### config.mk
export PLATFORM = asap7
export DESIGN_NAME = pipe_hazard_sequencer
export DESIGN_NICKNAME = d
export VERILOG_FILES = /design/src/rtl/pipe_ctrl_pkg.sv /design/src/rtl/pipe_hazard_sequencer_load_use_detect.sv /design/src/rtl/pipe_hazard_sequencer.sv
export SDC_FILE = /design/constraint.sdc
export NUM_CORES = 1
export LEC_CHECK = 0
export BUFFER_PORTS_ARGS = -buffer_cell BUFx2_ASAP7_75t_R
export CAP_MARGIN = 20
export CORE_MARGIN = 1
export CORE_UTILIZATION = 49
export CORNER = BC
export DETAILED_ROUTE_END_ITERATION = 6
export GPL_ROUTABILITY_DRIVEN = 1
export HOLD_SLACK_MARGIN = 5.0
export PLACE_DENSITY = 0.84
export SLEW_MARGIN = 20
export SYNTH_ARGS = -nofsm -noshare
export SYNTH_HDL_FRONTEND = slang
export SYNTH_SLANG_ARGS = --single-unit
### constraint.sdc
# times in ps, capacitances in fF
create_clock -name clk -period 290 [get_ports clk]
set_clock_uncertainty 20 [all_clocks]
set_input_delay 29 -clock clk [delete_from_list [all_inputs] [get_ports clk]]
set_output_delay 29 -clock clk [all_outputs]
set_load 0.5 [all_outputs]
### src/rtl/pipe_ctrl_pkg.sv
// Shared types for the pipeline stall/flush sequencer: sequencer states,
// hazard priority encoding, stage-control bundle and the resolver helpers.
package pipe_ctrl_pkg;

  localparam int REG_ADDR_W = 5;

  typedef enum logic [1:0] {
    RUN   = 2'd0,
    WAIT  = 2'd1,
    ERROR = 2'd2
  } seq_state_e;

  // Winning hazard for the current cycle; enum order mirrors increasing priority.
  typedef enum logic [2:0] {
    HZ_NONE      = 3'd0,
    HZ_JUMP      = 3'd1,
    HZ_LOAD_USE  = 3'd2,
    HZ_BRANCH    = 3'd3,
    HZ_MEM_STALL = 3'd4,
    HZ_ERROR     = 3'd5
  } hazard_e;

  typedef struct packed {
    logic pc_en;
    logic ifid_en;
    logic idex_en;
    logic exmem_en;
    logic ifid_flush;
    logic idex_flush;
    logic memwb_bubble;
  } stage_ctrl_t;

  function automatic hazard_e hazard_select(input logic in_error,
                                            input logic mem_stall,
                                            input logic branch_taken,
                                            input logic load_use,
                                            input logic jump);
    hazard_e hz;
    if (in_error)          hz = HZ_ERROR;
    else if (mem_stall)    hz = HZ_MEM_STALL;
    else if (branch_taken) hz = HZ_BRANCH;
    else if (load_use)     hz = HZ_LOAD_USE;
    else if (jump)         hz = HZ_JUMP;
    else                   hz = HZ_NONE;
    return hz;
  endfunction

  function automatic stage_ctrl_t hazard_ctrl(input hazard_e hz);
    stage_ctrl_t c;
    c.pc_en        = 1'b1;
    c.ifid_en      = 1'b1;
    c.idex_en      = 1'b1;
    c.exmem_en     = 1'b1;
    c.ifid_flush   = 1'b0;
    c.idex_flush   = 1'b0;
    c.memwb_bubble = 1'b0;
    case (hz)
      HZ_ERROR, HZ_MEM_STALL: begin
        c.pc_en        = 1'b0;
        c.ifid_en      = 1'b0;
        c.idex_en      = 1'b0;
        c.exmem_en     = 1'b0;
        c.memwb_bubble = 1'b1;
      end
      HZ_BRANCH: begin
        c.ifid_flush = 1'b1;
        c.idex_flush = 1'b1;
      end
      HZ_LOAD_USE: begin
        // Hold PC and IFID; IDEX takes a bubble so the consumer waits one cycle.
        c.pc_en      = 1'b0;
        c.ifid_en    = 1'b0;
        c.idex_flush = 1'b1;
      end
      HZ_JUMP: begin
        c.ifid_flush = 1'b1;
      end
      default: ;
    endcase
    return c;
  endfunction

endpackage

### src/rtl/pipe_hazard_sequencer_load_use_detect.sv
// Combinational load-use comparator: a load in EX whose destination is a
// source of the instruction in ID. Register 0 never creates a dependency.
module load_use_detect #(
  parameter int AW = 5
) (
  input  logic [AW-1:0] id_rs,
  input  logic [AW-1:0] id_rt,
  input  logic          id_uses_rt,
  input  logic          ex_mem_read,
  input  logic [AW-1:0] ex_rd,
  output logic          load_use
);

  // Compare the EX load destination against the ID sources.
  always_comb begin
    load_use = ex_mem_read & (ex_rd != '0) &
               ((ex_rd == id_rs) | (id_uses_rt & (ex_rd == id_rt)));
  end

endmodule

### src/rtl/pipe_hazard_sequencer.sv
// Stall/flush sequencer for the five-stage pipeline. Resolves load-use,
// taken-branch, jump and data-memory-wait hazards into stage-register
// enables/flushes, and traps a data memory that never answers.
// Optional build macro PIPE_PERF_CNT_EN adds stall_cycles/flush_events.
module pipe_hazard_sequencer #(
  parameter int REG_ADDR_W  = pipe_ctrl_pkg::REG_ADDR_W,
  parameter int MEM_TIMEOUT = 16
) (
  input  logic                  clk,
  input  logic                  reset,
  input  logic [REG_ADDR_W-1:0] id_rs,
  input  logic [REG_ADDR_W-1:0] id_rt,
  input  logic                  id_uses_rt,
  input  logic                  id_jump,
  input  logic                  ex_mem_read,
  input  logic [REG_ADDR_W-1:0] ex_rd,
  input  logic                  ex_branch_taken,
  input  logic                  mem_access,
  input  logic                  dmem_ready,
  output logic                  pc_en,
  output logic                  ifid_en,
  output logic                  idex_en,
  output logic                  exmem_en,
  output logic                  ifid_flush,
  output logic                  idex_flush,
  output logic                  memwb_bubble,
  output logic                  mem_error
`ifdef PIPE_PERF_CNT_EN
  ,
  output logic [31:0]           stall_cycles,
  output logic [31:0]           flush_events
`endif
);

  import pipe_ctrl_pkg::*;

  // State | meaning
  // RUN   | normal issue; hazards resolved combinationally each cycle
  // WAIT  | data memory has not answered; wait_cnt counts stall cycles
  // ERROR | memory timeout trapped; pipeline frozen until reset

  localparam int CNT_W = $clog2(MEM_TIMEOUT + 1);
  localparam logic [CNT_W-1:0] TIMEOUT_CNT = CNT_W'(MEM_TIMEOUT);

  seq_state_e       state_q, state_d;
  logic [CNT_W-1:0] wait_cnt_q, wait_cnt_d;
  logic             mem_stall;
  logic             load_use;
  hazard_e          hz;
  stage_ctrl_t      ctrl;

  assign mem_stall = mem_access & ~dmem_ready;

  load_use_detect #(.AW(REG_ADDR_W)) u_load_use (
    .id_rs       (id_rs),
    .id_rt       (id_rt),
    .id_uses_rt  (id_uses_rt),
    .ex_mem_read (ex_mem_read),
    .ex_rd       (ex_rd),
    .load_use    (load_use)
  );

  // State and wait-counter registers.
  always_ff @(posedge clk or posedge reset) begin
    if (reset) begin
      state_q    <= RUN;
      wait_cnt_q <= '0;
    end else begin
      state_q    <= state_d;
      wait_cnt_q <= wait_cnt_d;
    end
  end

  // Next state and saturating wait counter; first stall cycle sees wait_cnt 0.
  always_comb begin
    state_d    = state_q;
    wait_cnt_d = '0;
    case (state_q)
      RUN: begin
        if (mem_stall) state_d = WAIT;
      end
      WAIT: begin
        if (!mem_stall)                      state_d = RUN;
        else if (wait_cnt_q == TIMEOUT_CNT)  state_d = ERROR;
      end
      ERROR:   state_d = ERROR;
      default: state_d = RUN;
    endcase
    if (mem_stall && (state_q != ERROR)) begin
      wait_cnt_d = (wait_cnt_q == '1) ? wait_cnt_q : wait_cnt_q + 1'b1;
    end
  end

  // Hazard resolution; reset forces a frozen pipeline with a WB bubble.
  always_comb begin
    hz   = hazard_select(state_q == ERROR, mem_stall, ex_branch_taken, load_use, id_jump);
    ctrl = hazard_ctrl(hz);
    if (reset) begin
      ctrl              = '0;
      ctrl.memwb_bubble = 1'b1;
    end
    pc_en        = ctrl.pc_en;
    ifid_en      = ctrl.ifid_en;
    idex_en      = ctrl.idex_en;
    exmem_en     = ctrl.exmem_en;
    ifid_flush   = ctrl.ifid_flush;
    idex_flush   = ctrl.idex_flush;
    memwb_bubble = ctrl.memwb_bubble;
    mem_error    = (state_q == ERROR);
  end

`ifdef PIPE_PERF_CNT_EN
  logic [31:0] stall_cycles_q, stall_cycles_d;
  logic [31:0] flush_events_q, flush_events_d;

  // Free-running wrap-around event counters.
  always_comb begin
    stall_cycles_d = stall_cycles_q;
    flush_events_d = flush_events_q;
    if (!pc_en)     stall_cycles_d = stall_cycles_q + 32'd1;
    if (ifid_flush) flush_events_d = flush_events_q + 32'd1;
  end

  // Counter registers.
  always_ff @(posedge clk or posedge reset) begin
    if (reset) begin
      stall_cycles_q <= '0;
      flush_events_q <= '0;
    end else begin
      stall_cycles_q <= stall_cycles_d;
      flush_events_q <= flush_events_d;
    end
  end

  assign stall_cycles = stall_cycles_q;
  assign flush_events = flush_events_q;
`endif

endmodule

**Yosys cells after proc, flatten, opt, wreduce, memory -nomap -nowiden**

Index checks and enable logic that the tools add are counted.

- Output and inout bits: 8
- Input port bits: 23
- Logic and storage cells: 49
- Register bits after elaboration: 7

- Bitwise gates (word level): 6
- Add/sub/neg operators: 1
- Equality and inequality tests: 15
- Muxes and demuxes: 17
- Reductions and logical operators: 8

Operators by type and width:

| kind | count |
|---|---|
| 2-to-1 mux 2 bit | 7 |
| == test 5 bit | 2 |
| == test 5 bit, second input constant | 2 |
| 2-to-1 mux 5 bit | 2 |
| 2-to-1 mux 7 bit | 1 |
| == test 3 x 2 -> 1 bit, second input constant | 2 |
| == test 3 bit, second input constant | 2 |
| 2-to-1 mux 3 bit | 2 |
| != test 2 bit, second input constant | 3 |
| case mux 2 bit (3 select lines) | 1 |
| OR reduction 2 bit | 3 |
| adder 5 x 1 -> 5 bit, second input constant | 1 |
| nonzero test 5 bit | 1 |
| bitwise AND 1 bit | 4 |
| 2-to-1 mux 1 bit | 4 |
| == test 3 x 1 -> 1 bit, second input constant | 1 |
| != test 3 bit, second input constant | 1 |
| OR reduction 3 bit | 1 |
| == test 2 x 1 -> 1 bit, second input constant | 1 |
| == test 2 bit, second input constant | 1 |
| zero test 2 bit | 1 |
| AND reduction 2 bit | 1 |
| logical AND 1 bit | 1 |
| inverter 1 bit | 1 |
| bitwise OR 1 bit | 1 |

**Logic depth before layout (Yosys ltp)**

- Word-level depth: 12
- Gate-level depth with buffers: 6
- Gate-level depth less buffers: 5

**Modules after synthesis**

A second synthesis with hierarchy kept.

- Cells, all modules: 65
- Area, all modules: 8.733 µm²

By module, submodules not included:

| module | area an instance (µm²) | sequential area each (µm²) | cells an instance | times used |
|---|---|---|---|---|
| pipe_hazard_sequencer | 6.532 | 2.654 | 50 | 1 |
| load_use_detect | 2.202 | 0.000 | 15 | 1 |

**Worst setup path after synthesis**

OpenSTA, ideal clock, no wires.

- Path kind: in2out
- Start: in id_rt[3]
- End: out pc_en
- Arrival: 137.0 ps
- Required time: 241.0 ps
- Stages: 6
- Buffers on the path: 1
- Slack: 104.0 ps
- Cell sequence: INVx1 -> AO222x2 -> OR4x1 -> AO21x1 -> AND2x2 -> BUFx2

- Longest elaborated chain between the ends: 12
- Elaborated cells on any way between the ends: 14
- Classes of those cells: eq/ne: 4; mux: 6; bitwise: 3; reduce/logical: 1

RTL lines:

| element | RTL line | source |
|---|---|---|
| start, declared | pipe_hazard_sequencer.sv:12 | `input logic [REG_ADDR_W-1:0] id_rt,` |
| == test 5 bit * | pipe_hazard_sequencer_load_use_detect.sv:17 | `((ex_rd == id_rs) \| (id_uses_rt & (ex_rd == id_rt)));` |
| bitwise AND 1 bit * | pipe_hazard_sequencer_load_use_detect.sv:17 |  |
| bitwise OR 1 bit * | pipe_hazard_sequencer_load_use_detect.sv:17 |  |
| bitwise AND 1 bit * | pipe_hazard_sequencer_load_use_detect.sv:16 | `load_use = ex_mem_read & (ex_rd != '0) &` |
| 2-to-1 mux 2 bit * | pipe_ctrl_pkg.sv:42 | `else if (load_use) hz = HZ_LOAD_USE;` |
| 2-to-1 mux 2 bit * | pipe_ctrl_pkg.sv:41 | `else if (branch_taken) hz = HZ_BRANCH;` |
| 2-to-1 mux 3 bit * | pipe_ctrl_pkg.sv:40 | `else if (mem_stall) hz = HZ_MEM_STALL;` |
| 2-to-1 mux 3 bit * | pipe_ctrl_pkg.sv:39 | `if (in_error) hz = HZ_ERROR;` |
| == test 3 x 2 -> 1 bit or == test 3 bit (tied branches) | pipe_ctrl_pkg.sv:57 | `case (hz)` |
| OR reduction 3 bit (no source line) * | n/a |  |
| 2-to-1 mux 2 bit * | pipe_ctrl_pkg.sv:57 |  |
| 2-to-1 mux 7 bit * | pipe_hazard_sequencer.sv:98 | `if (reset) begin` |
| end, declared | pipe_hazard_sequencer.sv:20 | `output logic pc_en,` |

Mark *: on every way between the ends. The rest lies on a longest branch, timed or not.

**Worst setup path in the final report**

- Start: reg state_q[0]
- End: out ifid_flush

- Longest elaborated chain between the ends: 6
- Elaborated cells on any way between the ends: 7
- Classes of those cells: eq/ne: 3; mux: 3; reduce/logical: 1

RTL lines:

| element | RTL line | source |
|---|---|---|
| start, declared | pipe_hazard_sequencer.sv:45 | `seq_state_e state_q, state_d;` |
| start signal, assigned | pipe_hazard_sequencer.sv:69 | `state_q <= state_d;` |
| == test 2 bit * | pipe_hazard_sequencer.sv:96 | `hz = hazard_select(state_q == ERROR, mem_stall, ex_branch_taken, load_use, id_jump);` |
| 2-to-1 mux 3 bit * | pipe_ctrl_pkg.sv:39 |  |
| == test 3 x 2 -> 1 bit or == test 3 x 1 -> 1 bit (tied branches) | pipe_ctrl_pkg.sv:57 |  |
| OR reduction 2 bit (no source line) * | n/a |  |
| 2-to-1 mux 1 bit * | pipe_ctrl_pkg.sv:57 |  |
| 2-to-1 mux 7 bit * | pipe_hazard_sequencer.sv:98 |  |
| end, declared | pipe_hazard_sequencer.sv:24 | `output logic ifid_flush,` |

Marks and branches as above.

==> results by stage <==
Detailed routing:
- The detailed router finished its first iteration with 7 violations.
- The mean routed wirelength per cell is 1.25 um.
- The total wire length after detailed routing is 163 um.
- After detailed routing, the number of remaining DRC violations is 0.
- Before antenna repair, the detailed router went through 2 iterations.
- The number of vias after detailed routing is 682.
- In this run the remaining antenna-violating nets after routing total 0.
- After detailed routing, the number of vias per cell comes to 5.25.

Global route:
- Entering global routing, the biggest net connects 8 pins.
- The aggregate global-route resource usage is 0.0648.
- The remaining global-route overflow is 0.
- The number of global-route vias before repair is 750.
- The first-pass GRT wire length is 286 um.

Logic synthesis:
- In this run, distinct cell masters in the synthesized netlist total 23.
- Of the synthesized area, sequential elements account for 0.329.
- The gate count of the mapped netlist is 62.
- The commonest cells after synthesis are DFFASRHQNx1_ASAP7_75t_R (7), INVx1_ASAP7_75t_R (7), NAND2x1_ASAP7_75t_R (7), XOR2x2_ASAP7_75t_R (5).
- For this run, the leading register cell type out of synthesis is DFFASRHQNx1_ASAP7_75t_R.
- The share of synthesized area in the top cell type comes to 0.329.
- For this run, the number of Yosys warnings is 1.
- Averaged over all synthesized cells, the footprint is 0.130 um2.
- The number of synthesized register bits is 7.
- The largest area contributor in the synthesized netlist is DFFASRHQNx1_ASAP7_75t_R.
- The share of flip-flops with an asynchronous set or reset after synthesis is 1.00.
- The synthesized netlist occupies a cell area of 8.06 um2.
- In the post-synthesis netlist, the biggest area contributors are DFFASRHQNx1_ASAP7_75t_R (33%), XOR2x2_ASAP7_75t_R (9.9%), NAND2x1_ASAP7_75t_R (7.6%), OA211x2_ASAP7_75t_R (4.3%), XNOR2x2_ASAP7_75t_R (4.0%).

Timing:
- The total count of hold-check failures in the final report is 0.
- The worst-case headroom to the max-slew limit is 0.867.
- The setup TNS is 0 ps.
- Dividing the final minimum period by the clock period gives 0.755.
- The final worst setup slack is 71.0 ps.
- The final number of max-transition violations is 0.
- Setup repair after global routing left no endpoint under its margin.
- The time the final worst path needs with I/O delays and setup is 219 ps.
- The maximum clock frequency is 4570 MHz.
- For the pin with the worst max-slew slack, the measured transition is 42.5 ps.
- The number of endpoints failing setup at the final stage is 0.

Clock network:
- In this run the number of H-tree levels came out at 1.
- Hold repair after CTS inserted 2 buffers.
- The number of sinks handled by clock tree synthesis is 7.
- The clock latency reported for the late side of the worst-skew pair is 28 ps.
- The clock slew at the register clock pins of the worst setup and hold paths is 11 ps.
- The quantity of gates resized following cts is 0.
- The number of clock buffers added by TritonCTS is 3.
- TritonCTS built the clock tree.
- The maximum clock insertion buffer count is 2.
- The clock root buffer master is BUFx2_ASAP7_75t_R.
- Post-CTS timing repair inserted 0 buffers for setup.

Final layout:
- The signed area change from the synthesized netlist to the final layout is 44.1%.
- The number of antenna diodes in the final layout is 0.
- The final non-filler cell total is 130.
- The fraction of final layout cells sized beyond drive strength 1 is 0.569.
- For this run, the post-layout net count is 126.

Critical path:
- The arrival time at the worst endpoint is 170 ps.
- The critical path class is flip-flop to output pin.
- The nature of the critical path endpoint is an output pin.
- At the worst endpoint, the required time is 241 ps.
- The largest fanout of any net on the critical path is 5.
- STA classifies the critical path startpoint as a flip-flop.

Placed design:
- The last weighted congestion value of the routability-driven placer is 0.483.
- The number of port buffers is 30.
- After detailed placement, the design holds a cell count of 124.
- The worst slack after detailed placement is 72.9 ps.
- The estimated wirelength of the detail-placed design is 145 um.

Pwr:
- The analysis attributes to cell leakage a power of 6.62 nW.
- In this run the power density over the cells is 6430 nW/um2.
- The peak supply drop is 0.00186 V.

Worst hold path:
- The path class of the tightest hold or removal check is input pin to flip-flop.

Status:
- The run finished with clean final reports.

Run:
- The max-cap violation count is 0.

Floorplanning:
- The area of the die is 36.7 um2.
- The number of rows created at floorplan is 14.
- The core region is 15.1 um2.
- The overall die height is 6.06 um.
- For this configuration, the core starts out at a cell density of 0.534.
- Pin placement for this block handled 31 I/O pins.
- The die is 6.06 um wide.
==> cell families (layout without fill, tap and decap cells) <==
group,Yosys count,count (layout),synth area share
buffers and inverters,11,45,0.0705
other,1,7,0.00542
AOI/OAI and AO/OA,13,13,0.193
DFF,7,7,0.329
xor gates and xnor gates,7,7,0.139
and+or+nand+nor,23,23,0.262
==> cell usage in the layout, fill, tap and decap left out, drive strengths merged, types with 3 or more instances in the layout <==
master and n:
BUF 36, OR2 3, XOR2 5, OA211 3
NAND2 7, INV 9, TIEHI 7, OR3 3
DFFASRHQN 7, OA21 3
==> sequential cells by signal, indices dropped and copies added (netlist names) <==
| register | flops |
|---|---|
| wait_cnt_q | 5 |
| state_q | 2 |
==> through the flow <==
step	cell area, um2	hold slack, ps	utilization	power, W
floorplan	8.33	6.44	-	0.0000335
global placement	11.2	18.4	0.740	0.0000425
detailed placement	11.2	18.4	0.740	0.0000427
CTS	11.6	8.66	0.769	0.0000751
global route	11.6	9.15	0.769	0.0000783
finish	11.6	8.92	0.769	0.0000748
==> routing by layer <==
layer | global-route usage | vias to the layer above | part of all wire | wire length, um
M2 | 0.104 | 335 | 0.29 | 48
M7 | 0 | - | 0 | 0
M3 | 0.132 | 40 | 0.50 | 81
M4 | 0.0298 | 25 | 0.086 | 14
M1 | - | 282 | - | -
M5 | 0.0552 | 0 | 0.12 | 19
M6 | 0 | 0 | 0 | 0
==> path summary, 6_finish.rpt <==
| check | start | cells past startpoint | slack, ps | end |
|---|---|---|---|---|
| min in group asynchronous | reset | 4 | 13 | state_q[1] |
| worst min register to register | state_q[1] | 1 | 26 | state_q[1] |
| worst max register to register | wait_cnt_q[0] | 4 | 118 | wait_cnt_q[2] |
| worst min-delay path | mem_access | 3 | 9 | state_q[0] |
| worst max-delay path | state_q[0] | 6 | 71 | ifid_flush |
| max in group asynchronous | reset | 4 | 226 | wait_cnt_q[4] |
==> critical path: stages (launching register included) <==
cell and delay [ps]:
DFFASRHQNx1_ASAP7_75t_R 43, INVx1_ASAP7_75t_R 16, NOR2x1_ASAP7_75t_R 13, OR3x2_ASAP7_75t_R 28, INVx2_ASAP7_75t_R 9, OA211x2_ASAP7_75t_R 20
BUFx2_ASAP7_75t_R 12
==> power by group <==
group          switching (W)  internal (W)   total, W
registers                  0     0.0000212  0.0000212
clock network      0.0000138     0.0000182  0.0000319
logic             0.00000871     0.0000129  0.0000216
==> final cells by class <==
cell class	instances	area, um2
Timing Repair Buffer	32	2.33
Tap cell	28	0.816
Sequential cell	7	2.65
Multi-Input combinational cell	43	4.80
Clock buffer	4	0.292
Inverter	9	0.423
Tie cell	7	0.306
Fill cell	85	3.48
(Power assumes the default switching activity.)
